This design was run with a modified .lib file in place of the original IHP SG13G2 PDK's. Gate delays, capacitances and power were changed (see the excerpt below), so these are not the results of the original IHP SG13G2. The PDK's .lef, .gds and wire RC files are unchanged.

### src/rtl/idli_pkg.sv
// Shared types for the idli core: slice/counter types and the UART receiver state set.
package idli_pkg;

  typedef logic [3:0] slice_t;
  typedef logic [1:0] ctr_t;
  typedef logic [7:0] byte_t;

  typedef enum logic [2:0] {
    URX_IDLE,
    URX_START,
    URX_DATA,
    URX_STOP,
    URX_BREAK
  } urx_state_t;

  // Slice N of a byte zero-extended to a 16-bit word.
  function automatic slice_t urx_slice(input byte_t b, input ctr_t c);
    slice_t s;
    s = '0;
    case (c)
      2'd0:    s = b[3:0];
      2'd1:    s = b[7:4];
      default: s = '0;
    endcase
    return s;
  endfunction

endpackage

### src/rtl/idli_urx_fifo_m.sv
// DEPTH-entry byte FIFO; a push into a full FIFO succeeds when a pop happens in the same cycle.
module idli_urx_fifo_m
  import idli_pkg::*;
#(
  parameter int DEPTH = 2
) (
  input  logic  clk,
  input  logic  rst_n,
  input  logic  push,
  input  byte_t push_data,
  input  logic  pop,
  output byte_t head,
  output logic  empty_nxt,
  output logic  drop
);

  localparam int AW = $clog2(DEPTH);
  localparam int CW = AW + 1;

  byte_t          mem [DEPTH];
  logic [AW-1:0]  wptr, rptr;
  logic [CW-1:0]  count, count_nxt;
  logic           full, empty, push_ok, pop_ok;

  assign full      = (count == CW'(DEPTH));
  assign empty     = (count == '0);
  assign pop_ok    = pop & ~empty;
  assign push_ok   = push & (~full | pop_ok);
  assign drop      = push & full & ~pop_ok;
  assign count_nxt = count + CW'(push_ok) - CW'(pop_ok);
  assign empty_nxt = (count_nxt == '0);
  assign head      = mem[rptr];

  always_ff @(posedge clk or negedge rst_n) begin
    if (!rst_n) begin
      wptr  <= '0;
      rptr  <= '0;
      count <= '0;
    end else begin
      if (push_ok) wptr <= wptr + AW'(1);
      if (pop_ok)  rptr <= rptr + AW'(1);
      count <= count_nxt;
    end
  end

  // Storage needs no reset: the count alone decides what is valid.
  always_ff @(posedge clk) begin
    if (push_ok) mem[wptr] <= push_data;
  end

endmodule

### src/rtl/idli_urx_m.sv
// UART 8N1 receiver: deserialises bytes into a FIFO and presents them to ex as 4-slice words.
module idli_urx_m
  import idli_pkg::*;
#(
  parameter int CLKS_PER_BIT = 16,
  parameter int DEPTH        = 2
) (
  input  logic       i_urx_gck,
  input  logic       i_urx_rst_n,
  input  ctr_t       i_urx_ctr,
  input  logic       i_urx_data,
  output slice_t     o_urx_data,
  output logic       o_urx_vld,
  input  logic       i_urx_acp,
  output logic       o_urx_ovf,
  output logic       o_urx_ferr,
  input  logic       i_urx_clr,
  output urx_state_t o_urx_state
);

  localparam int            TW     = $clog2(CLKS_PER_BIT);
  localparam logic [TW-1:0] HALF_T = TW'(CLKS_PER_BIT / 2 - 1);
  localparam logic [TW-1:0] LAST_T = TW'(CLKS_PER_BIT - 1);

  logic          rx_m, rx_s;
  urx_state_t    state_q, state_d;
  logic [TW-1:0] timer_q, timer_d;
  logic [2:0]    bitcnt_q, bitcnt_d;
  byte_t         shreg_q, shreg_d;
  logic          push_q, push_d, ferr_set;
  logic          vld_q, pop, empty_nxt, drop;
  byte_t         head;

  always_ff @(posedge i_urx_gck or negedge i_urx_rst_n) begin
    if (!i_urx_rst_n) begin
      rx_m     <= 1'b1;
      rx_s     <= 1'b1;
      state_q  <= URX_IDLE;
      timer_q  <= '0;
      bitcnt_q <= '0;
      shreg_q  <= '0;
      push_q   <= 1'b0;
    end else begin
      rx_m     <= i_urx_data;
      rx_s     <= rx_m;
      state_q  <= state_d;
      timer_q  <= timer_d;
      bitcnt_q <= bitcnt_d;
      shreg_q  <= shreg_d;
      push_q   <= push_d;
    end
  end

  always_comb begin
    state_d  = state_q;
    timer_d  = timer_q;
    bitcnt_d = bitcnt_q;
    shreg_d  = shreg_q;
    push_d   = 1'b0;
    ferr_set = 1'b0;
    unique case (state_q)
      URX_IDLE: begin
        if (!rx_s) begin
          state_d = URX_START;
          timer_d = '0;
        end
      end
      URX_START: begin
        if (timer_q == HALF_T) begin
          if (rx_s) begin
            state_d = URX_IDLE;
          end else begin
            state_d  = URX_DATA;
            timer_d  = '0;
            bitcnt_d = '0;
          end
        end else begin
          timer_d = timer_q + TW'(1);
        end
      end
      URX_DATA: begin
        if (timer_q == LAST_T) begin
          shreg_d = {rx_s, shreg_q[7:1]};
          timer_d = '0;
          if (bitcnt_q == 3'd7) state_d = URX_STOP;
          else                  bitcnt_d = bitcnt_q + 3'd1;
        end else begin
          timer_d = timer_q + TW'(1);
        end
      end
      URX_STOP: begin
        if (timer_q == LAST_T) begin
          timer_d = '0;
          if (rx_s) begin
            push_d  = 1'b1;
            state_d = URX_IDLE;
          end else begin
            ferr_set = 1'b1;
            state_d  = URX_BREAK;
          end
        end else begin
          timer_d = timer_q + TW'(1);
        end
      end
      URX_BREAK: begin
        // Stay here until the line returns high so a held-low line yields no frames.
        if (rx_s) state_d = URX_IDLE;
      end
      default: state_d = URX_IDLE;
    endcase
  end

  idli_urx_fifo_m #(.DEPTH(DEPTH)) u_fifo (
    .clk       (i_urx_gck),
    .rst_n     (i_urx_rst_n),
    .push      (push_q),
    .push_data (shreg_q),
    .pop       (pop),
    .head      (head),
    .empty_nxt (empty_nxt),
    .drop      (drop)
  );

  // Handshake: a word is offered for the whole ctr 0..3 window when vld=1 and is
  // consumed at the ctr==3 edge when acp=1; otherwise it is re-offered next window.
  assign pop = vld_q & (i_urx_ctr == 2'd3) & i_urx_acp;

  always_ff @(posedge i_urx_gck or negedge i_urx_rst_n) begin
    if (!i_urx_rst_n) begin
      vld_q      <= 1'b0;
      o_urx_ovf  <= 1'b0;
      o_urx_ferr <= 1'b0;
    end else begin
      if (i_urx_ctr == 2'd3) vld_q <= ~empty_nxt;
      if (drop)           o_urx_ovf <= 1'b1;
      else if (i_urx_clr) o_urx_ovf <= 1'b0;
      if (ferr_set)       o_urx_ferr <= 1'b1;
      else if (i_urx_clr) o_urx_ferr <= 1'b0;
    end
  end

  assign o_urx_vld   = vld_q;
  assign o_urx_data  = vld_q ? urx_slice(head, i_urx_ctr) : '0;
  assign o_urx_state = state_q;

endmodule
### config.mk
export PLATFORM = ihp-sg13g2
export DESIGN_NAME = idli_urx_m
export DESIGN_NICKNAME = d
export VERILOG_FILES = /design/src/rtl/idli_pkg.sv /design/src/rtl/idli_urx_fifo_m.sv /design/src/rtl/idli_urx_m.sv
export SDC_FILE = /design/constraint.sdc
export NUM_CORES = 1
export LEC_CHECK = 0
export ABC_AREA = 0
export BUFFER_PORTS_ARGS = -buffer_cell sg13g2_buf_2
export CORE_MARGIN = 24
export CORE_UTILIZATION = 25
export CTS_BUF_LIST = sg13g2_buf_16
export DETAILED_ROUTE_END_ITERATION = 6
export LIB_FILES = /design/modified/sg13g2_stdcell_typ_1p20V_25C.lib
export PLACE_DENSITY_LB_ADDON = 0.08
export SLEW_MARGIN = 10
export SYNTH_ARGS = -nofsm -noshare
export SYNTH_HDL_FRONTEND = slang
export SYNTH_SLANG_ARGS = --single-unit
### constraint.sdc
create_clock -name i_urx_gck -period 0.8 [get_ports i_urx_gck]
set_input_delay 0.04 -clock i_urx_gck [delete_from_list [all_inputs] [get_ports i_urx_gck]]
set_output_delay 0.04 -clock i_urx_gck [all_outputs]
set_load 0.01 [all_outputs]
### ihp-sg13g2_excerpts/config.mk
# Excerpt of ihp-sg13g2/config.mk
# A value set with ?= is a default, which the design's own settings replace.
export DONT_USE_CELLS += \
sg13g2_lgcp_1 \
sg13g2_sighold \
sg13g2_slgcp_1 \
sg13g2_dfrbp_2
export CORE_MARGIN ?= 17.5
export PLACE_DENSITY ?= 0.65
export MIN_ROUTING_LAYER    ?= Metal2
export MAX_ROUTING_LAYER    ?= Metal5
### ihp-sg13g2_excerpts/tech.lef
# Excerpt of ihp-sg13g2/lef/sg13g2_tech.lef
LAYER Metal1
  TYPE ROUTING ;
  DIRECTION HORIZONTAL ;
  PITCH 0.42 ;
  WIDTH 0.16 ;
END Metal1
LAYER Metal2
  TYPE ROUTING ;
  DIRECTION VERTICAL ;
  PITCH 0.48 ;
  WIDTH 0.20 ;
END Metal2
LAYER Metal3
  TYPE ROUTING ;
  DIRECTION HORIZONTAL ;
  PITCH 0.42 ;
  WIDTH 0.20 ;
END Metal3
LAYER Metal4
  TYPE ROUTING ;
  DIRECTION VERTICAL ;
  PITCH 0.48 ;
  WIDTH 0.20 ;
END Metal4
LAYER Metal5
  TYPE ROUTING ;
  DIRECTION HORIZONTAL ;
  PITCH 0.42 ;
  WIDTH 0.20 ;
END Metal5
# Excerpt of ihp-sg13g2/lef/sg13g2_stdcell.lef
SITE CoreSite
  CLASS CORE ;
  SIZE 0.48 BY 3.78 ;
END CoreSite
### ihp-sg13g2_excerpts/setRC.tcl
# Excerpt of ihp-sg13g2/setRC.tcl
# kohm/um and pF/um, for estimates until the routed wires are extracted.
set_layer_rc -layer Metal2 -resistance 2.53519E-03 -capacitance 1.69121E-04
set_layer_rc -layer Metal3 -resistance 1.54329E-03 -capacitance 1.82832E-04
set_layer_rc -layer Metal4 -resistance 6.31424E-04 -capacitance 1.66454E-04
set_layer_rc -layer Metal5 -resistance 6.84051E-04 -capacitance 8.57431E-05
set_wire_rc -signal -resistance 2.07259E-03 -capacitance 1.73072E-04
set_wire_rc -clock -resistance 2.48603E-03 -capacitance 1.44812E-04
### ihp-sg13g2_excerpts/modified/cells.lib
/* Modified .lib (not the original IHP SG13G2 values) */
/* An excerpt, not the whole library; the values are the modified ones that the flow read. Cells:
   for some kinds of gate, the type with the most instances after synthesis of the first run. Some
   cells of the worst setup path after layout of the first run are included. Some of that path's
   arcs have their delay table, with only the index points near the path's slews and loads. Further
   tables are examples, with their first few index points only. Other cells, attributes and tables
   are omitted. */
/* /design/modified/sg13g2_stdcell_typ_1p20V_25C.lib (modified) */
library (sg13g2_stdcell_typ_1p20V_25C) {
  delay_model : table_lookup;
  capacitive_load_unit (1,pf);
  leakage_power_unit : "1pW";
  time_unit : "1ns";
  voltage_unit : "1V";
  nom_voltage : 1.2;
  power_lut_template (POWER_7x7ds1) {
    variable_1 : input_transition_time;
    variable_2 : total_output_net_capacitance;
  }
  lu_table_template (TIMING_DELAY_7x7ds1) {
    variable_1 : input_net_transition;
    variable_2 : total_output_net_capacitance;
  }
  power_lut_template (passive_POWER_7x1ds1) {
    variable_1 : input_transition_time;
  }
  cell (sg13g2_a21oi_1) {
    area : 9.072;
    cell_leakage_power : 107.608;
    pin (Y) {
      direction : "output";
      function : "!((A1*A2)+B1)";
      timing () {
        related_pin : "A2";
        timing_sense : negative_unate;
        timing_type : combinational;
        cell_fall (TIMING_DELAY_7x7ds1) {
          index_1 ("0.0186, 0.0966");
          index_2 ("0.001, 0.0234, 0.039");
          values ( \
            "0.0279849, 0.0884755, 0.129442", \
            "0.0464161, 0.112373, 0.153679" \
          );
        }
      }
      internal_power () {
        related_pin : "B1";
        rise_power (POWER_7x7ds1) {
          index_1 ("0.0186, 0.0966");
          index_2 ("0.001, 0.0234");
          values ( \
            "0.00180792, 0.00216864", \
            "0.00176, 0.00196801" \
          );
        }
      }
    }
    pin (A1) {
      direction : "input";
      capacitance : 0.0029235;
      rise_capacitance : 0.00289634;
      fall_capacitance : 0.00295066;
    }
    pin (A2) {
      direction : "input";
      capacitance : 0.00295801;
      rise_capacitance : 0.00300295;
      fall_capacitance : 0.00291307;
    }
    pin (B1) {
      direction : "input";
      capacitance : 0.00279194;
      rise_capacitance : 0.00286034;
      fall_capacitance : 0.00272356;
    }
  }
  cell (sg13g2_and2_1) {
    area : 9.072;
    cell_leakage_power : 105.96;
    pin (X) {
      direction : "output";
      function : "(A*B)";
      timing () {
        related_pin : "A";
        timing_sense : positive_unate;
        timing_type : combinational;
        cell_rise (TIMING_DELAY_7x7ds1) {
          index_1 ("0.0186, 0.0966, 0.174");
          index_2 ("0.001, 0.0234");
          values ( \
            "0.0556899, 0.113469", \
            "0.0827292, 0.141326", \
            "0.100473, 0.159764" \
          );
        }
      }
    }
    pin (A) {
      direction : "input";
      capacitance : 0.00236458;
      rise_capacitance : 0.00236626;
      fall_capacitance : 0.00236289;
    }
    pin (B) {
      direction : "input";
      capacitance : 0.00235859;
      rise_capacitance : 0.00240823;
      fall_capacitance : 0.00230895;
    }
  }
  cell (sg13g2_buf_1) {
    area : 7.2576;
    cell_leakage_power : 98.1821;
    pin (X) {
      direction : "output";
      function : "A";
    }
    pin (A) {
      direction : "input";
      capacitance : 0.00201442;
      rise_capacitance : 0.00204053;
      fall_capacitance : 0.0019883;
    }
  }
  cell (sg13g2_buf_8) {
    area : 23.5872;
    pin (X) {
      direction : "output";
      function : "A";
      timing () {
        related_pin : "A";
        timing_sense : positive_unate;
        timing_type : combinational;
        cell_fall (TIMING_DELAY_7x7ds1) {
          index_1 ("0.0186, 0.0966");
          index_2 ("0.001, 0.1872");
          values ( \
            "0.0416069, 0.0848654", \
            "0.0661307, 0.110188" \
          );
        }
      }
    }
    pin (A) {
      direction : "input";
      capacitance : 0.00762354;
      rise_capacitance : 0.00775088;
      fall_capacitance : 0.00749622;
    }
  }
  cell (sg13g2_dfrbpq_1) {
    area : 48.9888;
    cell_leakage_power : 474.78;
    pin (Q) {
      direction : "output";
      function : "IQ";
    }
    pin (CLK) {
      direction : "input";
      capacitance : 0.00360058;
      rise_capacitance : 0.00386016;
      fall_capacitance : 0.00329775;
      internal_power () {
        rise_power (passive_POWER_7x1ds1) {
          index_1 ("0.0186, 0.0966, 0.174");
          values ( \
            "0.0111573, 0.0107671, 0.0107938" \
          );
        }
      }
    }
    pin (D) {
      direction : "input";
      capacitance : 0.00184551;
      rise_capacitance : 0.00183239;
      fall_capacitance : 0.00185864;
    }
    pin (RESET_B) {
      direction : "input";
      capacitance : 0.00661266;
      rise_capacitance : 0.00662557;
      fall_capacitance : 0.00660189;
    }
    ff (IQ,IQN) {
      clear : "RESET_B'";
      clocked_on : "CLK";
      next_state : "D";
    }
  }
  cell (sg13g2_dfrbpq_2) {
    area : 50.8032;
    pin (Q) {
      direction : "output";
      function : "IQ";
      timing () {
        related_pin : "CLK";
        timing_sense : non_unate;
        timing_type : rising_edge;
        cell_fall (TIMING_DELAY_7x7ds1) {
          index_1 ("0.0186, 0.0966, 0.174");
          index_2 ("0.001, 0.0468, 0.078");
          values ( \
            "0.158456, 0.217711, 0.251017", \
            "0.194154, 0.25334, 0.286682", \
            "0.218204, 0.277385, 0.310731" \
          );
        }
      }
    }
    pin (CLK) {
      direction : "input";
      capacitance : 0.00361278;
      rise_capacitance : 0.00387279;
      fall_capacitance : 0.00330942;
    }
    pin (D) {
      direction : "input";
      capacitance : 0.00185026;
      rise_capacitance : 0.00183733;
      fall_capacitance : 0.00186321;
    }
    pin (RESET_B) {
      direction : "input";
      capacitance : 0.00666994;
      rise_capacitance : 0.0066834;
      fall_capacitance : 0.00665872;
    }
    ff (IQ,IQN) {
      clear : "RESET_B'";
      clocked_on : "CLK";
      next_state : "D";
    }
  }
  cell (sg13g2_inv_1) {
    area : 5.4432;
    cell_leakage_power : 35.2818;
    pin (Y) {
      direction : "output";
      function : "!(A)";
      timing () {
        related_pin : "A";
        timing_sense : negative_unate;
        timing_type : combinational;
        cell_rise (TIMING_DELAY_7x7ds1) {
          index_1 ("0.0186, 0.0966");
          index_2 ("0.001, 0.0234, 0.039");
          values ( \
            "0.0137783, 0.0568809, 0.0858518", \
            "0.0266884, 0.0853439, 0.115469" \
          );
        }
      }
    }
    pin (A) {
      direction : "input";
      capacitance : 0.00266673;
      rise_capacitance : 0.00271486;
      fall_capacitance : 0.00261861;
    }
  }
  cell (sg13g2_mux2_1) {
    area : 18.144;
    cell_leakage_power : 162.584;
    pin (X) {
      direction : "output";
      function : "(!S*A0)+(S*A1)";
      timing () {
        related_pin : "A0";
        timing_sense : positive_unate;
        timing_type : combinational;
        cell_rise (TIMING_DELAY_7x7ds1) {
          index_1 ("0.0186, 0.0966");
          index_2 ("0.001, 0.0234");
          values ( \
            "0.0606548, 0.114873", \
            "0.08792, 0.142394" \
          );
        }
      }
      internal_power () {
        related_pin : "S";
        rise_power (POWER_7x7ds1) {
          index_1 ("0.0186, 0.0966, 0.174");
          index_2 ("0.001, 0.0234");
          values ( \
            "0.00717065, 0.00747132", \
            "0.00709849, 0.00738392", \
            "0.00707384, 0.00730334" \
          );
        }
      }
    }
    pin (A0) {
      direction : "input";
      capacitance : 0.00314202;
      rise_capacitance : 0.00319;
      fall_capacitance : 0.00309403;
    }
    pin (A1) {
      direction : "input";
      capacitance : 0.00325961;
      rise_capacitance : 0.0033074;
      fall_capacitance : 0.00321182;
    }
    pin (S) {
      direction : "input";
      capacitance : 0.00570685;
      rise_capacitance : 0.00575915;
      fall_capacitance : 0.00565455;
    }
  }
  cell (sg13g2_nand2_1) {
    area : 7.2576;
    cell_leakage_power : 60.9342;
    pin (Y) {
      direction : "output";
      function : "!(A*B)";
      timing () {
        related_pin : "A";
        timing_sense : negative_unate;
        timing_type : combinational;
        cell_rise (TIMING_DELAY_7x7ds1) {
          index_1 ("0.0186, 0.0966, 0.174");
          index_2 ("0.001, 0.0234, 0.039");
          values ( \
            "0.0143123, 0.054722, 0.0819605", \
            "0.0275345, 0.0815932, 0.109803", \
            "0.034133, 0.102884, 0.134463" \
          );
        }
      }
    }
    pin (A) {
      direction : "input";
      capacitance : 0.00380943;
      rise_capacitance : 0.00386448;
      fall_capacitance : 0.00375437;
    }
    pin (B) {
      direction : "input";
      capacitance : 0.00393112;
      rise_capacitance : 0.00408676;
      fall_capacitance : 0.00377546;
    }
  }
  cell (sg13g2_nor2_1) {
    area : 7.2576;
    cell_leakage_power : 56.388;
    pin (Y) {
      direction : "output";
      function : "!(A+B)";
    }
    pin (A) {
      direction : "input";
      capacitance : 0.00288865;
      rise_capacitance : 0.00286157;
      fall_capacitance : 0.00291572;
    }
    pin (B) {
      direction : "input";
      capacitance : 0.00277311;
      rise_capacitance : 0.00284313;
      fall_capacitance : 0.00270307;
    }
  }
  cell (sg13g2_nor4_2) {
    area : 21.7728;
    pin (Y) {
      direction : "output";
      function : "!(A+B+C+D)";
      timing () {
        related_pin : "C";
        timing_sense : negative_unate;
        timing_type : combinational;
        cell_rise (TIMING_DELAY_7x7ds1) {
          index_1 ("0.0186, 0.0966");
          index_2 ("0.001, 0.0468");
          values ( \
            "0.0905747, 0.362841", \
            "0.114013, 0.388703" \
          );
        }
      }
    }
    pin (A) {
      direction : "input";
      capacitance : 0.00547094;
      rise_capacitance : 0.00540773;
      fall_capacitance : 0.00553413;
    }
    pin (B) {
      direction : "input";
      capacitance : 0.0054313;
      rise_capacitance : 0.00541482;
      fall_capacitance : 0.00544778;
    }
    pin (C) {
      direction : "input";
      capacitance : 0.00538846;
      rise_capacitance : 0.00541514;
      fall_capacitance : 0.00536177;
    }
    pin (D) {
      direction : "input";
      capacitance : 0.00525727;
      rise_capacitance : 0.00543275;
      fall_capacitance : 0.0050818;
    }
  }
  cell (sg13g2_o21ai_1) {
    area : 9.072;
    cell_leakage_power : 73.4512;
    pin (Y) {
      direction : "output";
      function : "!((A1+A2)*B1)";
      timing () {
        related_pin : "A2";
        timing_sense : negative_unate;
        timing_type : combinational;
        cell_rise (TIMING_DELAY_7x7ds1) {
          index_1 ("0.0186, 0.0966");
          index_2 ("0.001, 0.0234, 0.039");
          values ( \
            "0.046787, 0.173091, 0.258989", \
            "0.0703179, 0.201594, 0.287773" \
          );
        }
      }
    }
    pin (A1) {
      direction : "input";
      capacitance : 0.00380985;
      rise_capacitance : 0.00391452;
      fall_capacitance : 0.00370518;
    }
    pin (A2) {
      direction : "input";
      capacitance : 0.00377488;
      rise_capacitance : 0.00398612;
      fall_capacitance : 0.00356364;
    }
    pin (B1) {
      direction : "input";
      capacitance : 0.00362688;
      rise_capacitance : 0.00372857;
      fall_capacitance : 0.00352519;
    }
  }
  cell (sg13g2_or2_1) {
    area : 9.072;
    cell_leakage_power : 90.767;
    pin (X) {
      direction : "output";
      function : "(A+B)";
      timing () {
        related_pin : "B";
        timing_sense : positive_unate;
        timing_type : combinational;
        cell_fall (TIMING_DELAY_7x7ds1) {
          index_1 ("0.0186, 0.0966");
          index_2 ("0.001, 0.0234");
          values ( \
            "0.0679529, 0.119128", \
            "0.0932018, 0.145061" \
          );
        }
      }
    }
    pin (A) {
      direction : "input";
      capacitance : 0.00229594;
      rise_capacitance : 0.00228715;
      fall_capacitance : 0.00230472;
    }
    pin (B) {
      direction : "input";
      capacitance : 0.00213632;
      rise_capacitance : 0.00218453;
      fall_capacitance : 0.0020881;
    }
  }
  cell (sg13g2_tiehi) {
    area : 7.2576;
    cell_leakage_power : 26.7104;
    pin (L_HI) {
      direction : "output";
      function : "1";
    }
  }
  cell (sg13g2_xnor2_1) {
    area : 14.5152;
    cell_leakage_power : 103.227;
    pin (Y) {
      direction : "output";
      function : "!(A^B)";
      timing () {
        related_pin : "A";
        timing_sense : non_unate;
        timing_type : combinational;
        cell_rise (TIMING_DELAY_7x7ds1) {
          index_1 ("0.0186, 0.0966, 0.174");
          index_2 ("0.001, 0.0234");
          values ( \
            "0.0348135, 0.119306", \
            "0.0524402, 0.139893", \
            "0.0633902, 0.157675" \
          );
        }
      }
    }
    pin (A) {
      direction : "input";
      capacitance : 0.00584666;
      rise_capacitance : 0.00588118;
      fall_capacitance : 0.00581214;
    }
    pin (B) {
      direction : "input";
      capacitance : 0.00529184;
      rise_capacitance : 0.00531399;
      fall_capacitance : 0.00526969;
    }
  }
}
(results with the modified .lib)
=== The excerpt's cells in the synthesized netlist of the first run ===
{| class="wikitable"
|+ Cells by type
! library cell !! count !! area of all instances (um2)
|-
| dfrbpq_1 || 44 || 2155.5
|-
| mux2_1 || 32 || 580.6
|-
| a21oi_1 || 18 || 163.3
|-
| o21ai_1 || 16 || 145.2
|-
| inv_1 || 15 || 81.6
|-
| nor2_1 || 10 || 72.6
|-
| nand2_1 || 8 || 58.1
|-
| or2_1 || 4 || 36.3
|-
| and2_1 || 3 || 27.2
|-
| buf_1 || 3 || 21.8
|-
| buf_8 || 2 || 47.2
|-
| xnor2_1 || 2 || 29.0
|-
| tiehi || 1 || 7.3
|-
| other types (16) || 47 || 526.0
|-
| all cells || 205 || 3951.6
|}

=== Cell delays on the worst setup path of the routed design of the first run ===
Loads are pin plus wire capacitance. Wire resistance can move a delay away from a plain table lookup.

* Kind: register -> register
* Clock arrival at the launching flip-flop: 0.0973 ns

{| class="wikitable"
|+ Arc by arc
! library cell !! pins !! edge in and out !! input wire delay (ns) !! input transition (ns) !! output load (pF) !! arc delay (ns) !! arrival at the output (ns)
|-
| dfrbpq_2 || CLK to Q || rise to fall || 0.0000 || 0.0152 || 0.0172 || 0.1777 || 0.2750
|-
| buf_8 || A to X || fall to fall || 0.0002 || 0.0372 || 0.0330 || 0.0548 || 0.3299
|-
| or2_1 || B to X || fall to fall || 0.0004 || 0.0182 || 0.0102 || 0.0887 || 0.4191
|-
| nor4_2 || C to Y || fall to rise || 0.0001 || 0.0374 || 0.0064 || 0.1283 || 0.5474
|-
| buf_2 || A to X || rise to rise || 0.0001 || 0.1158 || 0.0116 || 0.0766 || 0.6240
|-
| a21oi_1 || A2 to Y || rise to fall || 0.0001 || 0.0251 || 0.0047 || 0.0395 || 0.6637
|-
| o21ai_1 || A2 to Y || fall to rise || 0.0000 || 0.0408 || 0.0032 || 0.0658 || 0.7295
|}

* Data arrival time: 0.7295 ns
* Data required time: 0.7773 ns
* Path slack: 0.0478 ns

(results with the modified .lib)
==> results of run 1 <==
-- state kept, by name, summed over array words and instances, names as in the netlist, 2 cells and up --
signal / flops
bitcnt_q: 3
o_urx_state: 3
shreg_q: 8
timer_q: 4
u_fifo.count: 2
u_fifo.mem: 16
-- worst max-delay path by stage --
stage	startpoint	to	slack [ps]
4_1_cts	timer_q[0]$_DFFE_PN0P_	timer_q[2]$_DFFE_PN0P_	2
2_1_floorplan	o_urx_vld$_DFFE_PN0P_	u_fifo.mem[1][0]$_DFFE_PP_	-30
5_1_grt	o_urx_state[1]$_DFFE_PN0P_	timer_q[2]$_DFFE_PN0P_	-0.3
3_5_place_dp	timer_q[0]$_DFFE_PN0P_	timer_q[2]$_DFFE_PN0P_	9
3_3_place_gp	timer_q[1]$_DFFE_PN0P_	timer_q[1]$_DFFE_PN0P_	-2
6_report	o_urx_state[1]$_DFFE_PN0P_	timer_q[1]$_DFFE_PN0P_	50
-- critical path, delay by kind of cell (launching register included) --
kind | cells | cell delay [ps]
AND/OR/NAND/NOR | 2 | 220
AO/OA/AOI/OAI | 2 | 110
buffers and inverters | 2 | 130
flip-flops | 1 | 180
-- kinds of logic (layout without fill, tap and decap cells) --
kind of cell / count (synthesis) / after routing / share of synthesized area [%]
AND/OR/NAND/NOR: 58 / 58 / 13.4
flip-flops: 44 / 44 / 54.5
AO/OA/AOI/OAI: 42 / 42 / 10.1
multiplexers: 33 / 33 / 15.7
buffers and inverters: 24 / 80 / 5.00
XOR/XNOR: 3 / 3 / 1.10
other: 1 / 16 / 0.184
-- final cells by class --
class                      count  area, um2
multi-input combinational    136       1610
sequential                    44       2160
timing repair buffer          50        503
clock inverter                 6       32.7
inverter                      15       81.6
clock buffer                   9        408
fill                        1015      10200
tie                           16        116
-- per-stage QoR --
step | total power [uW] | setup slack (ps) | cells | instance area [um2]
after floorplan | 4150 | -29.0 | 220 | 4090
after global placement | 4510 | -1.87 | 261 | 4420
after detailed placement | 4490 | 9.45 | 261 | 4420
after CTS | 6530 | 1.61 | 276 | 4860
after global routing | 6850 | -0.268 | 276 | 4920
final | 6550 | 47.7 | 276 | 4920
-- layer usage --
layer,share of wire (%),GRT usage (%)
Metal2,54,7.84
Metal3,46,5.25
Metal4,0.59,0
Metal5,0,0
-- power by group through the flow --
stage	clock network, uW	logic [uW]	registers, uW
floorplan	0	663	3490
global placement	0	1060	3450
detailed placement	0	1040	3450
CTS	2050	1050	3440
global route	2140	1240	3480
finish	2010	1100	3450
-- synth_stat cells --
cell	instances	area (um2)
xnor2_1	2	29.0
nor2_1	10	72.6
nand2b_1	3	27.2
or2_1	4	36.3
mux2_1	32	581
buf_2	2	18.1
buf_4	2	29.0
a22oi_1	5	54.2
o21ai_1	16	145
buf_1	3	21.8
and2_1	3	27.2
nand2_1	8	58.1
nor2b_2	1	12.7
buf_8	2	47.2
a21o_1	3	38.1
a21oi_1	18	163
nor3_2	1	16.3
tiehi	1	7.26
or4_1	1	14.5
and4_1	1	14.5
nor4_1	2	21.8
nor3_1	4	36.3
dfrbpq_1	44	2160
inv_1	15	81.6
nand3_1	7	63.5
nand4_1	5	54.4
mux4_1	1	38.1
xor2_1	1	14.5
nor2b_1	8	72.6
==> out/qor.yml, run 1 <==
cts_tree: "built"
regToRegSetupSlack_ps: 50
hpwl_um: 5170
fin_tns_setup_ps: 0
dr_total_vias: 1591
first_iter_violations: 70
clk_pin_slew_ps: 20
die_x_um: 174
num_io_pins: 17
fin_util_pct: 32.5
hold_depth: 2
cp-start-kind: "flip-flop"
clkSinkCount: 44
port_buffers: 16
chipHeight_um: 174
final_common_cell: "dfrbpq_1"
seqPwrFrac_pct: 52.6
cp_slowest_stage_delay_ps: 180
p_int_uw: 5060
tap_cells: 0
rr_startpoint: "o_urx_state[1]$_DFFE_PN0P_"
hold_slack_ps: 23.8
most-common-layout-cells: "dfrbpq_1 (39), mux2_1 (32), buf_2 (29)"
drc: 0
critPathSlowestCell: "dfrbpq_2"
grt-ovfl-total: 0
drive_gt1_share_pct: 20.3
critPathKind: "reg2reg"
pwr-share-comb_pct: 16.8
finalCritPeriodShare_pct: 94.0
cts_buffers: 9
min_path_type: "in2reg"
vdd_drop_max_mv: 7.24
vias_per_cell: 5.76
maxCapViolCount: 0
fp-row-count: 32
wl_metal4_um: 40
antenna_left: 0
synth.ff_latch_count: 44
status: "complete, no violations"
leakagePower_uw: 0.330
synthCells: 205
grt_max_degree: 9
relSlewSlack_pct: 93.9
switching_power_uw: 1490
synth.yosys.seq_area_share_pct: 54.5
worst-r2r-cell-count: 6
coreArea_mm2: 0.0152
synth_area_mm2: 0.00395
post-cts-setup-buffer-count: 0
max_freq_mhz: 1330
wl_metal2_um: 3630
wl_per_cell_um: 24.5
synthToLayoutAreaGrowth_pct: 24.5
switching_share_pct: 22.8
clock-skew-final_ps: 4.50
avgSynthCellArea_um2: 19.3
wirelength_um: 6770
hold_viol: 0
htree_num_levels: 3
globalplace.congestion: 0.481
timing.rr.end: "timer_q[1]$_DFFE_PN0P_"
start_util_pct: 26.1
grt_pass1_wl_um: 10900
drv_fanout: 0
insertion_delay_ps: 100
clockBufferDepth: 2
ys_warn_count: 1
arrival_ps: 730
crit_fanout: 8
clkPwrFrac_pct: 30.6
worst_pin_slew_ps: 154
grt.total_usage_pct: 3.21
hp-start: "i_urx_data"
yosysUniqueCellTypes: 29
finalCriticalPeriod_ps: 752
powerDensity_mw_per_mm2: 1330
clockRootBuffer: "buf_16"
slew_viol_final: 0
hold_path_end: "rx_m$_DFF_PN1_"
grt_pass1_vias: 1725
diodes: 0
final_nets: 279
ctsResizeCount: 0
crit_required_ps: 780
crit_chain: "buf_8 -> or2_1 -> nor4_2 -> buf_2 -> a21oi_1 -> o21ai_1"
cp-end-kind: "flip-flop"
dr_wl_metal3_um: 3100
antenna_found_initial: 0
setup_violations: 0
cts_hold_buf: 0
die_area_mm2: 0.0302
dr.pass1.iters: 4
Note: power is estimated with default switching activity, not from simulation.
==> run 2: changes to the inputs <==
- clock period: 0.8 -> 0.92 ns (I/O delays scaled with it)
(results with the modified .lib)
==> run 2 against run 1 <==
Effect of this change:
- final cell count decreased by 4.0%
- sequential power decreased by 13%
- design area decreased by 3.6%
- routed wire length decreased by 0.12%
- global-route usage increased by 0.086 points
- utilization decreased by 1.2 points
- via count decreased by 1.6%
- critical path depth unchanged
- total power decreased by 15%
- clock power decreased by 14%
- combinational power decreased by 23%
- worst setup slack improved by 76 ps
==> out/qor.yml, run 2 (synthesis results as in run 1) <==
setup_violations: 0
grt.total_usage_pct: 3.29
start_util_pct: 26.1
final_nets: 270
crit_chain: "buf_1 -> nand3_1 -> buf_1 -> or2_1 -> or4_1 -> a21oi_1"
clockRootBuffer: "buf_16"
fin_tns_setup_ps: 0
cts_hold_buf: 0
cp-start-kind: "flip-flop"
grt_max_degree: 9
clockBufferDepth: 2
setup_ws_ps: 124
post-place-ws_ps: 93.3
globalplace.congestion: 0.482
final_common_cell: "dfrbpq_1"
reg.largest.list: "u_fifo.mem: 16 flops, shreg_q: 8 flops, timer_q: 4 flops"
hold_viol: 0
leakagePower_uw: 0.335
crit_top_cell: "buf_1"
crit_fanout: 7
cts_buffers: 9
top_register: "u_fifo.mem"
wirelength_um: 6760
clkSinkCount: 44
grt_setup_unrepaired: "no"
vias_per_cell: 5.91
insertion_delay_ps: 100
arrival_ps: 780
antenna_found_initial: 0
clock-skew-final_ps: 1.89
finalCritPeriodShare_pct: 86.5
cp_slowest_stage_delay_ps: 170
wl_per_cell_um: 25.5
antenna_left: 0
worst_pin_slew_ps: 194
post-cts-setup-buffer-count: 0
fill_cells: 989
dr_total_vias: 1565
htree_num_levels: 3
die_area_mm2: 0.0302
dr.pass1.iters: 4
drive_gt1_share_pct: 12.8
powerDensity_mw_per_mm2: 1170
grt_pass1_wl_um: 11400
die_x_um: 174
grt-ovfl-total: 0
grt_pass1_vias: 1768
instances_no_fill: 265
synthToLayoutAreaGrowth_pct: 20.0
max_freq_mhz: 1260
chipHeight_um: 174
most-common-layout-cells: "dfrbpq_1 (44), mux2_1 (32), buf_2 (20)"
status: "complete, no violations"
hpwl_um: 5180
placed_cells: 252
critPathKind: "reg2reg"
first_iter_violations: 61
critPathSlowestCell: "dfrbpq_1"
clk_pin_slew_ps: 20
drv_fanout: 0
vdd_drop_max_mv: 5.96
maxCapViolCount: 0
slew_viol_final: 0
drc: 0
ctsResizeCount: 0
cp-end-kind: "flip-flop"
min_path_type: "in2reg"
port_buffers: 16
fp-row-count: 32
coreArea_mm2: 0.0152
relSlewSlack_pct: 92.2
crit_required_ps: 910
tap_cells: 0
cts_tree: "built"
diodes: 0
num_io_pins: 17
largest_reg_flops: 16
finalCriticalPeriod_ps: 796
fin_util_pct: 31.3
-- run 2: through the flow --
step | instance area [um2] | total power [uW] | hold WS (ps)
3_5_place_dp | 4300 | 3860 | 132
2_1_floorplan | 4060 | 3580 | 89.8
5_1_grt | 4740 | 5830 | 18.7
3_3_place_gp | 4300 | 3880 | 129
6_report | 4740 | 5560 | 26.8
4_1_cts | 4730 | 5620 | 19.2
-- run 2: worst paths after layout --
kind	start	endpoint	slack (ps)	depth (start not counted)
min	i_urx_data	rx_m$_DFF_PN1_	30	2
min reg2reg	rx_m$_DFF_PN1_	rx_s$_DFF_PN1_	180	0
max	timer_q[0]$_DFFE_PN0P_	o_urx_state[1]$_DFFE_PN0P_	120	6
max in group asynchronous	i_urx_rst_n	u_fifo.count[1]$_DFF_PN0_	550	2
max reg2reg	timer_q[0]$_DFFE_PN0P_	o_urx_state[1]$_DFFE_PN0P_	120	6
min in group asynchronous	i_urx_rst_n	shreg_q[3]$_DFFE_PN0P_	130	1
-- run 2: routing by layer --
layer | wire [um] | track usage, % | vias to the layer above
Metal1 | - | - | 856
Metal2 | 3430 | 7.51 | 703
Metal3 | 3300 | 5.82 | 6
Metal4 | 27 | 0 | 0
Metal5 | 0 | 0 | -
-- run 2: cell type report --
class / count / area, um2 / share of cell area [%]
clock buffer: 9 / 408 / 8.61
sequential: 44 / 2160 / 45.4
multi-input combinational: 136 / 1600 / 33.8
tie: 16 / 116 / 2.45
timing repair buffer: 41 / 357 / 7.54
clock inverter: 4 / 21.8 / 0.459
inverter: 15 / 81.6 / 1.72
-- run 2: worst max-delay path: cells and delay by family (launching register included) --
kind	cells	cell delay (ps)
buffers and inverters	2	170
AO/OA/AOI/OAI	1	50
AND/OR/NAND/NOR	3	300
flip-flops	1	170
-- run 2: power breakdown --
| part | switching, uW | internal (uW) |
|---|---|---|
| Combinational | 529 | 321 |
| Clock | 634 | 1080 |
| Sequential | 93.7 | 2900 |
==> run 3: changes to the inputs <==
- BUFFER_PORTS_ARGS: -buffer_cell sg13g2_buf_2 -> unset
- DONT_BUFFER_PORTS: unset -> 1
(results with the modified .lib)
==> run 3 against run 2 <==
Effect of this change:
- design area fell by 2.8%
- total power decreased by 0.29%
- critical path depth decreased by 1
- clock power is essentially flat
- non-clock buffer count shrank 14
==> out/qor.yml, run 3 (synthesis results as in run 1) <==
start_util_pct: 26.1
fp-row-count: 32
grt_pass1_wl_um: 11500
vias_per_cell: 6.22
relSlewSlack_pct: 92.0
drc: 0
cp-end-kind: "flip-flop"
vdd_drop_max_mv: 7.16
largest_reg_flops: 16
synthToLayoutAreaGrowth_pct: 16.7
grt_setup_unrepaired: "no"
status: "complete, no violations"
grt-ovfl-total: 0
cp-start-kind: "flip-flop"
top_register: "u_fifo.mem"
tap_cells: 0
grt_max_degree: 29
switching_power_uw: 1250
diodes: 0
dr_total_vias: 1561
setup_ws_ps: 96.5
wl_metal2_um: 3760
cp_top_family: "simple AND/OR/NAND/NOR gates"
die_area_mm2: 0.0302
cts_buffers: 9
drv_fanout: 0
cp_slowest_stage_delay_ps: 180
finalCritPeriodShare_pct: 89.5
pwr-share-comb_pct: 14.6
arrival_ps: 790
htree_num_levels: 3
max_freq_mhz: 1210
clock-skew-final_ps: 2.88
first_iter_violations: 42
drive_gt1_share_pct: 6.37
worst_pin_slew_ps: 201
wl_per_cell_um: 28.1
post-place-ws_ps: -17.3
grt.total_usage_pct: 3.42
chipHeight_um: 174
wl_metal4_um: 80
crit_required_ps: 890
setup_violations: 0
crit_chain: "buf_1 -> or2_1 -> nor4_2 -> a21oi_1 -> o21ai_1"
die_x_um: 174
powerDensity_mw_per_mm2: 1200
final_common_cell: "dfrbpq_1"
crit_fanout: 7
timing.critical_path.buf_inv: 1
leakagePower_uw: 0.335
port_buffers: 0
placed_cells: 237
insertion_delay_ps: 100
instances_no_fill: 251
finalCriticalPeriod_ps: 823
clkSinkCount: 44
dr_wl_metal3_um: 3200
min_path_type: "in2reg"
p_int_uw: 4290
most-common-layout-cells: "dfrbpq_1 (44), mux2_1 (32), buf_1 (22)"
grt_pass1_vias: 1687
clockRootBuffer: "buf_16"
clk_pin_slew_ps: 20
wirelength_um: 7040
slew_viol_final: 0
switching_share_pct: 22.6
antenna_left: 0
num_io_pins: 17
critPathKind: "reg2reg"
seqPwrFrac_pct: 54.2
globalplace.congestion: 0.482
clockBufferDepth: 2
hold_viol: 0
critPathSlowestCell: "nor4_2"
maxCapViolCount: 0
cts_tree: "built"
clkPwrFrac_pct: 31.2
reg.largest.list: "u_fifo.mem: 16 flops, shreg_q: 8 flops, timer_q: 4 flops"
final_nets: 256
antenna_found_initial: 0
power_uw: 5540
dr.pass1.iters: 4
hpwl_um: 5140
coreArea_mm2: 0.0152
run 3: cell types whose count changed in the layout (fill, tap and decap cells not counted), sizes merged:
cell         change
buf             -15
dlygate4sd3      +1
run 3: worst paths after layout:
path                       slack, ps  cells after the start                        from                    endpoint
max                              100                      5  o_urx_state[2]$_DFFE_PN0P_      timer_q[1]$_DFFE_PN0P_
min                               20                      1                   i_urx_clr       o_urx_ovf$_DFFE_PN0P_
max reg2reg                      100                      5  o_urx_state[2]$_DFFE_PN0P_      timer_q[1]$_DFFE_PN0P_
min reg2reg                      180                      0              rx_m$_DFF_PN1_              rx_s$_DFF_PN1_
max in group asynchronous        850                      0                 i_urx_rst_n       o_urx_ovf$_DFFE_PN0P_
min in group asynchronous         50                      0                 i_urx_rst_n  o_urx_state[0]$_DFFE_PN0P_
run 3: per-stage QoR:
| stage | utilization, % | instance area, um2 | hold slack [ps] | setup TNS, ps |
|---|---|---|---|---|
| after global placement | 27.4 | 4150 | 92.2 | -64.2 |
| after global routing | 30.4 | 4610 | 9.91 | 0 |
| after floorplan | - | 4060 | 89.8 | 0 |
| after CTS | 30.4 | 4610 | 12.4 | 0 |
| final | 30.4 | 4610 | 21.2 | 0 |
| after detailed placement | 27.4 | 4150 | 93.4 | -17.3 |
run 3: cell type report:
| cell class | count | area [um2] |
|---|---|---|
| fillers | 1002 | 10500 |
| flip-flops and latches | 44 | 2160 |
| multi-input cells | 136 | 1600 |
| clock buffers | 9 | 408 |
| repair buffers | 27 | 227 |
| tie cells | 16 | 116 |
| inverters | 15 | 81.6 |
| clock inverters | 4 | 21.8 |
run 3: timing repair:
item | 4_1_cts | 5_1_grt
hold endpoints to repair | 1 | 0
endpoints found under the setup margin | 1 | 1
pin swaps | 0 | 1
hold buffers | 1 | 0
resized for setup | 1 | 0
gates cloned | 0 | 0
setup buffers | 0 | 0
run 3: power by group through the flow:
stage | clock network [uW] | logic (uW) | registers (uW)
finish | 1730 | 812 | 3000
global route | 1860 | 931 | 3040
CTS | 1780 | 817 | 3010
detailed placement | 0 | 803 | 3020
global placement | 0 | 822 | 3020
floorplan | 0 | 561 | 3020
run 3: layer usage:
layer	up-vias	global-route usage, %	part of all wire [%]
Metal1	830	-	-
Metal2	709	8.38	53
Metal3	22	5.58	45
Metal4	0	0	1.1
Metal5	-	0	0
